File: src/rtl/fme_refine_ctrl.sv
// Fractional motion-estimation sequencer: a half-pel pass of 9 candidates, then a
// quarter-pel pass around the half-pel winner, tracking the minimum-cost vector.
module fme_refine_ctrl #(
  parameter int MVW = 12
) (
  input  logic              clk,
  input  logic              rst_n,
  input  logic              start,
  input  logic [MVW-3:0]    int_mv_x,
  input  logic [MVW-3:0]    int_mv_y,
  output logic              cand_valid,
  input  logic              cand_ready,
  output logic [MVW-1:0]    cand_mv_x,
  output logic [MVW-1:0]    cand_mv_y,
  input  logic              cost_valid,
  input  logic [15:0]       cost,
  output logic              busy,
  output logic              done,
  output logic [MVW-1:0]    best_mv_x,
  output logic [MVW-1:0]    best_mv_y,
  output logic [15:0]       best_cost
);

  typedef enum logic [1:0] {IDLE, HALF, QTR, DONE} state_t;

  typedef struct packed {
    logic [MVW-1:0] x;
    logic [MVW-1:0] y;
  } mv_t;

  localparam logic [3:0] NCAND = 4'd9;

  // Candidate k of the 3x3 ring around c; index 8 (and anything beyond) is the centre.
  function automatic mv_t cand_at(input mv_t c, input logic half, input logic [3:0] k);
    logic signed [2:0]     dx;
    logic signed [2:0]     dy;
    logic signed [MVW-1:0] ox;
    logic signed [MVW-1:0] oy;
    mv_t                   r;
    dx = 3'sd0;
    dy = 3'sd0;
    case (k)
      4'd0: begin dx = -3'sd1; dy = -3'sd1; end
      4'd1: dy = -3'sd1;
      4'd2: begin dx = 3'sd1;  dy = -3'sd1; end
      4'd3: dx = -3'sd1;
      4'd4: dx = 3'sd1;
      4'd5: begin dx = -3'sd1; dy = 3'sd1; end
      4'd6: dy = 3'sd1;
      4'd7: begin dx = 3'sd1;  dy = 3'sd1; end
      default: ;
    endcase
    if (half) begin
      dx = dx <<< 1;
      dy = dy <<< 1;
    end
    ox  = MVW'(dx);
    oy  = MVW'(dy);
    r.x = c.x + ox;
    r.y = c.y + oy;
    return r;
  endfunction

  state_t      state_q, state_d;
  mv_t         centre_q, centre_d;
  logic [3:0]  issue_cnt_q, issue_cnt_d;
  logic [3:0]  recv_cnt_q, recv_cnt_d;
  logic [15:0] min_cost_q, min_cost_d;
  mv_t         min_mv_q, min_mv_d;
  logic        cand_valid_q, cand_valid_d;
  mv_t         cand_mv_q, cand_mv_d;
  logic        busy_q, busy_d;
  logic        done_q, done_d;
  mv_t         best_mv_q, best_mv_d;
  logic [15:0] best_cost_q, best_cost_d;

  logic        in_pass;
  logic        handshake;
  logic        take;
  logic        win;
  mv_t         rx_mv;
  mv_t         win_mv;
  logic [15:0] win_cost;

  // NOTE: every variable gets a default at the top of the block, so no path can infer a latch.
  always_comb begin
    state_d     = state_q;
    centre_d    = centre_q;
    issue_cnt_d = issue_cnt_q;
    recv_cnt_d  = recv_cnt_q;
    min_cost_d  = min_cost_q;
    min_mv_d    = min_mv_q;
    best_mv_d   = best_mv_q;
    best_cost_d = best_cost_q;

    in_pass   = (state_q == HALF) || (state_q == QTR);
    handshake = in_pass && cand_valid_q && cand_ready;
    // A cost only counts against a candidate that was handed over on an earlier edge.
    take      = in_pass && cost_valid && (recv_cnt_q < NCAND) && (recv_cnt_q < issue_cnt_q);
    rx_mv     = cand_at(centre_q, state_q == HALF, recv_cnt_q);
    win       = take && ((recv_cnt_q == 4'd0) || (cost < min_cost_q));
    win_mv    = win ? rx_mv : min_mv_q;
    win_cost  = win ? cost  : min_cost_q;

    case (state_q)
      IDLE: begin
        if (start) begin
          centre_d.x  = {int_mv_x, 2'b00};
          centre_d.y  = {int_mv_y, 2'b00};
          issue_cnt_d = '0;
          recv_cnt_d  = '0;
          state_d     = HALF;
        end
      end
      HALF, QTR: begin
        if (handshake) issue_cnt_d = issue_cnt_q + 4'd1;
        if (take) begin
          min_cost_d = win_cost;
          min_mv_d   = win_mv;
          recv_cnt_d = recv_cnt_q + 4'd1;
          if (recv_cnt_q == NCAND - 4'd1) begin
            issue_cnt_d = '0;
            recv_cnt_d  = '0;
            if (state_q == HALF) begin
              centre_d = win_mv;
              state_d  = QTR;
            end else begin
              best_mv_d   = win_mv;
              best_cost_d = win_cost;
              state_d     = DONE;
            end
          end
        end
      end
      DONE:    state_d = IDLE;
      default: state_d = IDLE;
    endcase

    // Outputs are registered from next-state values so they line up with the state they describe.
    cand_valid_d = ((state_d == HALF) || (state_d == QTR)) && (issue_cnt_d < NCAND);
    cand_mv_d    = cand_at(centre_d, state_d == HALF, issue_cnt_d);
    busy_d       = (state_d != IDLE);
    done_d       = (state_d == DONE);
  end

  // NOTE: sequential state uses non-blocking assignments so all flops update from pre-edge values.
  always_ff @(posedge clk or negedge rst_n) begin
    if (!rst_n) begin
      state_q      <= IDLE;
      centre_q     <= '0;
      issue_cnt_q  <= '0;
      recv_cnt_q   <= '0;
      min_cost_q   <= '0;
      min_mv_q     <= '0;
      cand_valid_q <= 1'b0;
      cand_mv_q    <= '0;
      busy_q       <= 1'b0;
      done_q       <= 1'b0;
      best_mv_q    <= '0;
      best_cost_q  <= '0;
    end else begin
      state_q      <= state_d;
      centre_q     <= centre_d;
      issue_cnt_q  <= issue_cnt_d;
      recv_cnt_q   <= recv_cnt_d;
      min_cost_q   <= min_cost_d;
      min_mv_q     <= min_mv_d;
      cand_valid_q <= cand_valid_d;
      cand_mv_q    <= cand_mv_d;
      busy_q       <= busy_d;
      done_q       <= done_d;
      best_mv_q    <= best_mv_d;
      best_cost_q  <= best_cost_d;
    end
  end

  assign cand_valid = cand_valid_q;
  assign cand_mv_x  = cand_mv_q.x;
  assign cand_mv_y  = cand_mv_q.y;
  assign busy       = busy_q;
  assign done       = done_q;
  assign best_mv_x  = best_mv_q.x;
  assign best_mv_y  = best_mv_q.y;
  assign best_cost  = best_cost_q;

endmodule

File: config.mk
export PLATFORM = ihp-sg13g2
export DESIGN_NAME = fme_refine_ctrl
export DESIGN_NICKNAME = d
export VERILOG_FILES = /design/src/rtl/fme_refine_ctrl.sv
export SDC_FILE = /design/constraint.sdc
export NUM_CORES = 1
export LEC_CHECK = 0
export BUFFER_PORTS_ARGS = -buffer_cell sg13g2_buf_2
export CORE_ASPECT_RATIO = 0.75
export CORE_MARGIN = 20
export CORE_UTILIZATION = 45
export CTS_BUF_LIST = sg13g2_buf_4 sg13g2_buf_8
export DETAILED_ROUTE_END_ITERATION = 8
export PLACE_DENSITY = 0.66
export SYNTH_ARGS = -nofsm -noshare
export SYNTH_HDL_FRONTEND = slang
export SYNTH_SLANG_ARGS = --single-unit
File: constraint.sdc
create_clock -name clk -period 2.72 [get_ports clk]
set_input_delay 0.272 -clock clk [delete_from_list [all_inputs] [get_ports clk]]
set_output_delay 0.272 -clock clk [all_outputs]
set_load 0.02 [all_outputs]
==> results summary, run 1 <==
The number of antenna violations at the first check in global routing came out at 0. Clock-pin slew was measured on the worst setup and hold paths at 0.03 ns. Setup repair after global routing left no endpoint under its margin.

Dividing the detail-routed wire length by the instance count gives a little under 30 µm. The predominant post-synthesis flop cell is dfrbpq_1. For this run, design rule violations remaining after detail routing come to 0.

Clock tree synthesis selected as its root buffer the cell buf_8. The worst-case clock buffer depth came out at 3. The aggregate global-route resource usage came out at 0.0823. The highest layer touched by signal routing is Metal5. The worst slack at placement is 0.193 ns. The total number of vias came out at 6452.

The maximum number of pins on one net before global-route repair came out at 17. Measured against the total synthesized area, the mux share comes to 0.0907. The average instance in the mapped netlist occupies around 17 µm².

The count of warnings emitted by yosys came out at 1. The number of distinct standard cells referenced by the synthesized netlist is 36. The relative max-transition margin came out at 0.857.

The flow ran to the end, but the final reports show violations. For the pin with the worst max-slew slack, the measured transition is 0.359 ns. The congestion estimate from routability-driven global placement came to between 0.5 and 0.6. The first TritonRoute pass finished after 4 iterations.

The kind of end point of the critical path is a register. The checks that failed: max-fanout violations. The maximum fanout count along the critical path is 6.

The post-synthesis instance area came out at 14400 µm². Of the cells placed in the final design, the portion with a size suffix greater than 1 is 0.173. dfrbpq_1 is the most common cell in the netlist. The maximum level of the CTS H-tree came out at 5. The number of buffers inserted during clock tree synthesis came out at 49. The portion of synthesized cell area occupied by the leading cell type is 0.479.

The count of maximum capacitance violations came out at 0. The number of synthesized register bits came out at approximately 140. Of the total synthesized cell area, the portion taken by XOR and XNOR cells is 0.0655. Sorting the synthesized cells by area gives the leading types as dfrbpq_1, mux2_1, xnor2_1. STA classifies the critical path startpoint as a register. By count the netlist is led by dfrbpq_1, mux2_1, nand2_1, xnor2_1, o21ai_1. The clock skew came out at between 0.008 and 0.009 ns. The die is approximately 190 µm tall.

The first-iteration detailed-routing DRC count is 275. The Metal2 wire length came out at about 14000 µm. Fill cells in the final layout number 1746. The worst register-to-register path has a depth of 13. The via count of the first global-routing pass is 6679. The detailed placer's ending HPWL is 23700 µm. The count of cells along the worst hold path is 2.

The power per cell area is 565 nW/µm². 108 I/O pins were placed. The final period utilization is 0.940.

For this block, the routed nets add up to 29900 µm of wire. The combinational family with the most area after synthesis is simple AND/OR/NAND/NOR gates. The number of diodes added for antenna fixing is 0. The well tap count is 0. The core outline area came out at between 30000 and 40000 µm². The number of buffers inserted by port buffering came out at 107. The die covers 48100 µm². The leakage dissipation came out at approximately 1000 nW. The area growth from synthesis to final layout is 14.9%.

The minimum setup slack in the final design is 0.162 ns. The peak clock frequency supported by timing came out at approximately 0.39 GHz. The die extent in x came out at 247 µm.

The net count after synthesis is 884. Setup violations remaining at the end of the flow were counted as 0. In the final design database the tool counted 1054 nets. Counting every sink on the clock net gives 141. The fraction of the mapped netlist area in compound gates came out at 0.117. For this run, the register share of the synthesized area comes to 0.479. The first global-routing pass estimated 45900 µm of wire.

At the worst endpoint, the required time is 2.90 ns. The type of the most critical hold path is input port to register. The max-fanout violation count is 1.

The accumulated negative setup slack is 0 ns. The count of mapped cells out of synthesis is 843. The clock period minus final worst setup slack is approximately 2.6 ns. The row count is 40. The worst-case IR drop observed on VDD is between 8000 and 9000 µV. The sum of Metal3 wire segment lengths after detailed routing came out at around 15000 µm. The number of max-slew violations in the final report is 0.

The synthesized design spends more area on one cell type than any other, namely dfrbpq_1. The detailed-routed wire length on Metal4 is 701 µm. Clock latency on the worst-skew pair, taken at its later pin, is around 0.31 ns.

STA puts the critical path data arrival time at 2.74 ns. TritonCTS built the clock tree. The number of hold violations in the final report is 0. Of the total synthesized cell area, the portion taken by AND, OR, NAND and NOR gates is 0.183.

The critical path is of the register to register type. In the routed layout, each cell is associated on average with a via count of ~6.3. The initial core utilization came out at 0.462.

The total overflow left after global routing is 0. In this run the remaining antenna-violating nets after routing total 0.
state kept, by name, summed over array words and instances, names as in the netlist, 2 cells and up:
signal and cells:
min_mv_q 24, best_mv_x 12, cand_mv_y 12, recv_cnt_q 4, issue_cnt_q 4, min_cost_q 16
state_q 2, best_cost 16, centre_q 24, best_mv_y 12, cand_mv_x 12
cells in the final DEF (no fill, tap or decap):
cell and n:
buf_8 49, o21ai_1 53, nor4_2 5, a21o_1 17, nand2_2 3, a22oi_1 36, buf_1 79, and2_1 25
a221oi_1 15, inv_4 1, buf_2 112, nor2b_1 18, nand2b_1 17, nand3_1 17, a21oi_1 35, nor2_1 46
nor3_2 1, or2_1 6, nand4_1 6, or4_1 6, xnor2_1 54, nor4_1 14, xor2_1 11, a21oi_2 4
and3_1 11, inv_2 1, nand2_1 71, or3_1 4, nor3_1 25, nand3b_1 1, and4_1 10, nor2_2 1
dfrbpq_1 141, mux2_1 72, inv_1 57
path summary, 6_finish.rpt:
path                               from             to  slack, ns
max reg2reg                  state_q[1]   cand_mv_x[9]       0.16
min                             cost[0]  min_cost_q[0]       0.18
max                          state_q[1]   cand_mv_x[9]       0.16
max in group asynchronous         rst_n   best_cost[6]       1.63
min in group asynchronous         rst_n   cand_mv_x[9]       0.23
min reg2reg                best_mv_x[8]   best_mv_x[8]       0.30
metrics by stage:
step	util	instances	cell area, µm²	power (W)	hold WS, ns
final	0.531	1024	16600	0.00936	0.182
after global routing	0.531	1024	16600	0.00988	0.149
after CTS	0.530	1023	16500	0.00936	0.158
after detailed placement	0.491	961	15300	0.00730	0.282
after global placement	0.491	961	15300	0.00729	0.279
after floorplan	-	843	14400	0.00652	0.279
routing by layer:
layer	vias up	track usage
Metal5	-	0
Metal4	2	0
Metal3	125	0.154
Metal2	2951	0.177
Metal1	3374	-
final cells by class:
class	count	area (µm²)	area share
sequential	141	6910	0.417
clock inverter	13	70.8	0.00427
multi-input combinational	584	6580	0.397
inverter	46	258	0.0156
timing repair buffer	191	1590	0.0960
clock buffer	49	1160	0.0698
power breakdown:
group,internal [W],switching (W)
clock,0.00133,0.000696
sequential,0.00379,0.000321
combinational,0.00133,0.00190
logic make-up (layout without fill, tap and decap cells):
| family | after synthesis | after routing |
|---|---|---|
| buf+inv | 118 | 299 |
| xor+xnor | 65 | 65 |
| mux | 72 | 72 |
| flops | 141 | 141 |
| simple gates | 287 | 287 |
| compound gates | 160 | 160 |
critical path, stage by stage, from the launching register on:
cell and delay [ns]:
dfrbpq_1 0.20, buf_1 0.14, nor2b_1 0.28, o21ai_1 0.19, nor3_1 0.17, nor2_1 0.07
xnor2_1 0.15, and4_1 0.14, nor3_1 0.27, inv_1 0.09, or4_1 0.29, nor4_2 0.19
mux2_1 0.16, xor2_1 0.09
repair_timing:
action | 4_1_cts | 5_1_grt
setup buffers | 0 | 1
hold endpoints to repair | 0 | 0
hold buffers | 0 | 0
setup endpoints to repair | 0 | 5
gates resized for setup | 0 | 1
No activity file was read; power rests on OpenSTA's default activity.
==> inputs of run 2 (changes only) <==
--- a/config.mk
+++ b/config.mk
@@ -6,7 +6,7 @@
 export NUM_CORES = 1
 export LEC_CHECK = 0
 export BUFFER_PORTS_ARGS = -buffer_cell sg13g2_buf_2
-export CORE_ASPECT_RATIO = 0.75
+export CORE_ASPECT_RATIO = 0.5
 export CORE_MARGIN = 20
 export CORE_UTILIZATION = 45
 export CTS_BUF_LIST = sg13g2_buf_4 sg13g2_buf_8
==> results summary, run 2 (synthesis results as in run 1) <==
Traced cell by cell, the critical path runs through nand2b_1 > a221oi_1 > buf_1 > o21ai_1 > nor3_2 > and2_1 > nand2_2 > buf_1 > nand3_1 > and3_1 > nand3_1 > nor4_2 > mux2_1 > xor2_1. The overall routed net length is 31100 µm (+3.7%). The number of antenna violations at the first check in global routing came out at 0 (unchanged).

The number of sinks on the clock net came to 141 (unchanged). The worst slack at placement is 0.176 ns (-0.0173 ns). The cts-stage hold buffer count came out at 0 (unchanged). The row count is 32 (-20%).

The accumulated negative setup slack came out at 0 ns (unchanged). The max-fanout violation count came to 1 (unchanged). The number of detailed-routing iterations run before antenna repair was 5 (+1). The initial core utilization came out at 0.472 (+0.0101).

The vias per cell is 6.47 (+2.7%). The number of top-level pins came to 108 (unchanged). The maximum fanout count along the critical path came to 8 (+2). The peak clock frequency supported by timing is 0.391 GHz (about the same).

The arrival time of the worst setup path is 2.73 ns (about the same). The final period utilization came out at 0.941 (about the same). The count of maximum capacitance violations came to 0 (unchanged). The worst-case clock buffer depth is 3 (unchanged). The core outline area is 30500 µm² (-2.1%). The number of instances in the placed design is 970 (+0.94%).

The library cells used most frequently in the layout, excluding fill and tap cells, are dfrbpq_1, buf_2, buf_1. The worst setup path is launched from a register. The kind of end point of the critical path is a register.

The data required time at the worst endpoint is 2.89 ns (about the same). The number of max-slew violations in the final report was 0 (unchanged). The count of cells along the worst hold path is 2 (unchanged). The wire length per cell is 29.9 µm (+2.3%).

The number of hold violations in the final report is 0 (unchanged). The sum of overflow across all layers after global routing was 0 (unchanged). The die area is 48800 µm² (+1.5%). The remaining routing DRC violations is 0 (unchanged). The checks that failed: max-fanout violations. The clock-pin slew reported for the worst setup and hold paths after clock tree synthesis is 0.03 ns (about the same). Setup repair after global routing left no endpoint under its margin. The detailed placer's ending HPWL is 24100 µm (+1.7%).

The slowest stage of the critical path belongs to the cell nor3_2. The fraction of final layout cells with drive strength greater than 1 came out at 0.176 (+0.00345). The number of diodes added for antenna fixing came out at 0 (unchanged). The master cell of the clock root buffer is buf_8. The number of buffers inserted during clock tree synthesis is 49 (unchanged). The post-detailed-route count of antenna-violating nets came out at 0 (unchanged). The run finished, with violations left. The clock period minus final worst setup slack came out at 2.56 ns (+0.00160 ns).

The total number of vias came out at 6714 (+4.1%). The reg2reg setup slack is 0.16 ns (about the same). The area growth from synthesis to final layout is 15.7%.

The well tap count is 0 (unchanged). The clock tree from TritonCTS is done. The power per cell area was 569 nW/µm² (+0.63%).

The global-route wire length before repair came to 47700 µm (+3.9%). The leakage dissipation came to 970 nW (-4.4%). The clock skew came out at 0.00842 ns (-0.000334 ns). The final count of negative-setup-slack endpoints came out at 0 (unchanged).

The die outline height was 167 µm (-15%). The most common library cell in the layout ignoring fill and taps is dfrbpq_1. The clock insertion delay at the later pin of the skew report came out at 0.30 ns (about the same). The measured slew at the worst slew-check pin is 0.474 ns (+0.115 ns). The aggregate global-route resource usage is 0.0832 (+0.000892). The relative max-transition margin was 0.811 (-0.0460). The worst-case reg-to-reg path depth is 14 (+1). The die extent in x came out at 293 µm (+19%).

The count of non-filler cells in the finished layout came out at 1038 (+1.4%). The number of buffers inserted by port buffering came out at 107 (unchanged). The maximum level of the CTS H-tree is 5 (unchanged). The via count of the first global-routing pass is 6942 (+3.9%).

The number of nets at the end of the flow came to 1068 (+1.3%). The maximum number of pins on one net before global-route repair is 17 (unchanged). The first-iteration detailed-routing DRC count was 455 (+65%). The worst setup path is of the register to register kind. The largest registers in the layout are centre_q: 24 flops, min_mv_q: 24 flops.

The count of filler cells inserted in the layout is 1662 (-4.8%). The minimum setup slack in the final design came out at 0.160 ns (-0.00160 ns). The final RePlAce weighted congestion is 0.516 (-0.33%). In this run the worst hold path is classified as input port to register.

The largest vdd supply drop is 8240 µV (-0.51%). The delay of the slowest cell on the worst path is 0.25 ns (-0.04 ns).
-- run 2: cell count changes in the layout (fill, tap and decap cells not counted), sizes merged --
cell,previous run,this run
buf,240,254
-- run 2: per-layer routing --
layer,GRT usage,part of all wire,vias to the layer above,wire length (µm)
Metal5,0,0.0025,-,77
Metal4,0.00105,0.033,9,1040
Metal3,0.138,0.45,188,14000
Metal2,0.200,0.51,3120,15900
Metal1,-,-,3397,-
-- run 2: worst paths after layout --
path / end / from
worst max-delay path: cand_mv_x[9] / recv_cnt_q[0]
worst min-delay path: min_cost_q[0] / cost[0]
worst max register to register: cand_mv_x[9] / recv_cnt_q[0]
worst min register to register: best_cost[2] / best_cost[2]
max in group asynchronous: centre_q[12] / rst_n
min in group asynchronous: best_cost[11] / rst_n
-- run 2: where the power goes --
| part | switching [W] | internal [W] |
|---|---|---|
| logic | 0.00198 | 0.00137 |
| clock network | 0.000705 | 0.00133 |
| registers | 0.000312 | 0.00379 |
-- run 2: final cells by class --
class / instances / area, µm² / area share
clock inverters: 13 / 70.8 / 0.00424
inverters: 46 / 259 / 0.0156
multi-input cells: 584 / 6580 / 0.395
flip-flops and latches: 141 / 6910 / 0.415
repair buffers: 205 / 1690 / 0.101
clock buffers: 49 / 1160 / 0.0693
-- run 2: worst max-delay path: cells and delay by family, from the launching register on --
family                    cells  cell delay, ns
AOI/OAI and AO/OA             2            0.29
xor gates and xnor gates      1            0.09
DFF                           1            0.22
muxes                         1            0.16
and+or+nand+nor               8            1.40
buffers and inverters         2            0.28
-- run 2: metrics by stage --
stage               utilization  area [µm²]  total power, W  hold WS (ns)
floorplan                     -       14400         0.00652         0.279
CTS                       0.544       16600         0.00943         0.175
detailed placement        0.504       15400         0.00736         0.303
global placement          0.504       15400         0.00732         0.289
global route              0.546       16700         0.00999         0.169
finish                    0.546       16700         0.00948         0.189
-- run 2: repair_timing --
action / 4_1_cts / 5_1_grt
resized for setup: 0 / 10
setup buffers: 0 / 6
setup endpoints to repair: 0 / 10
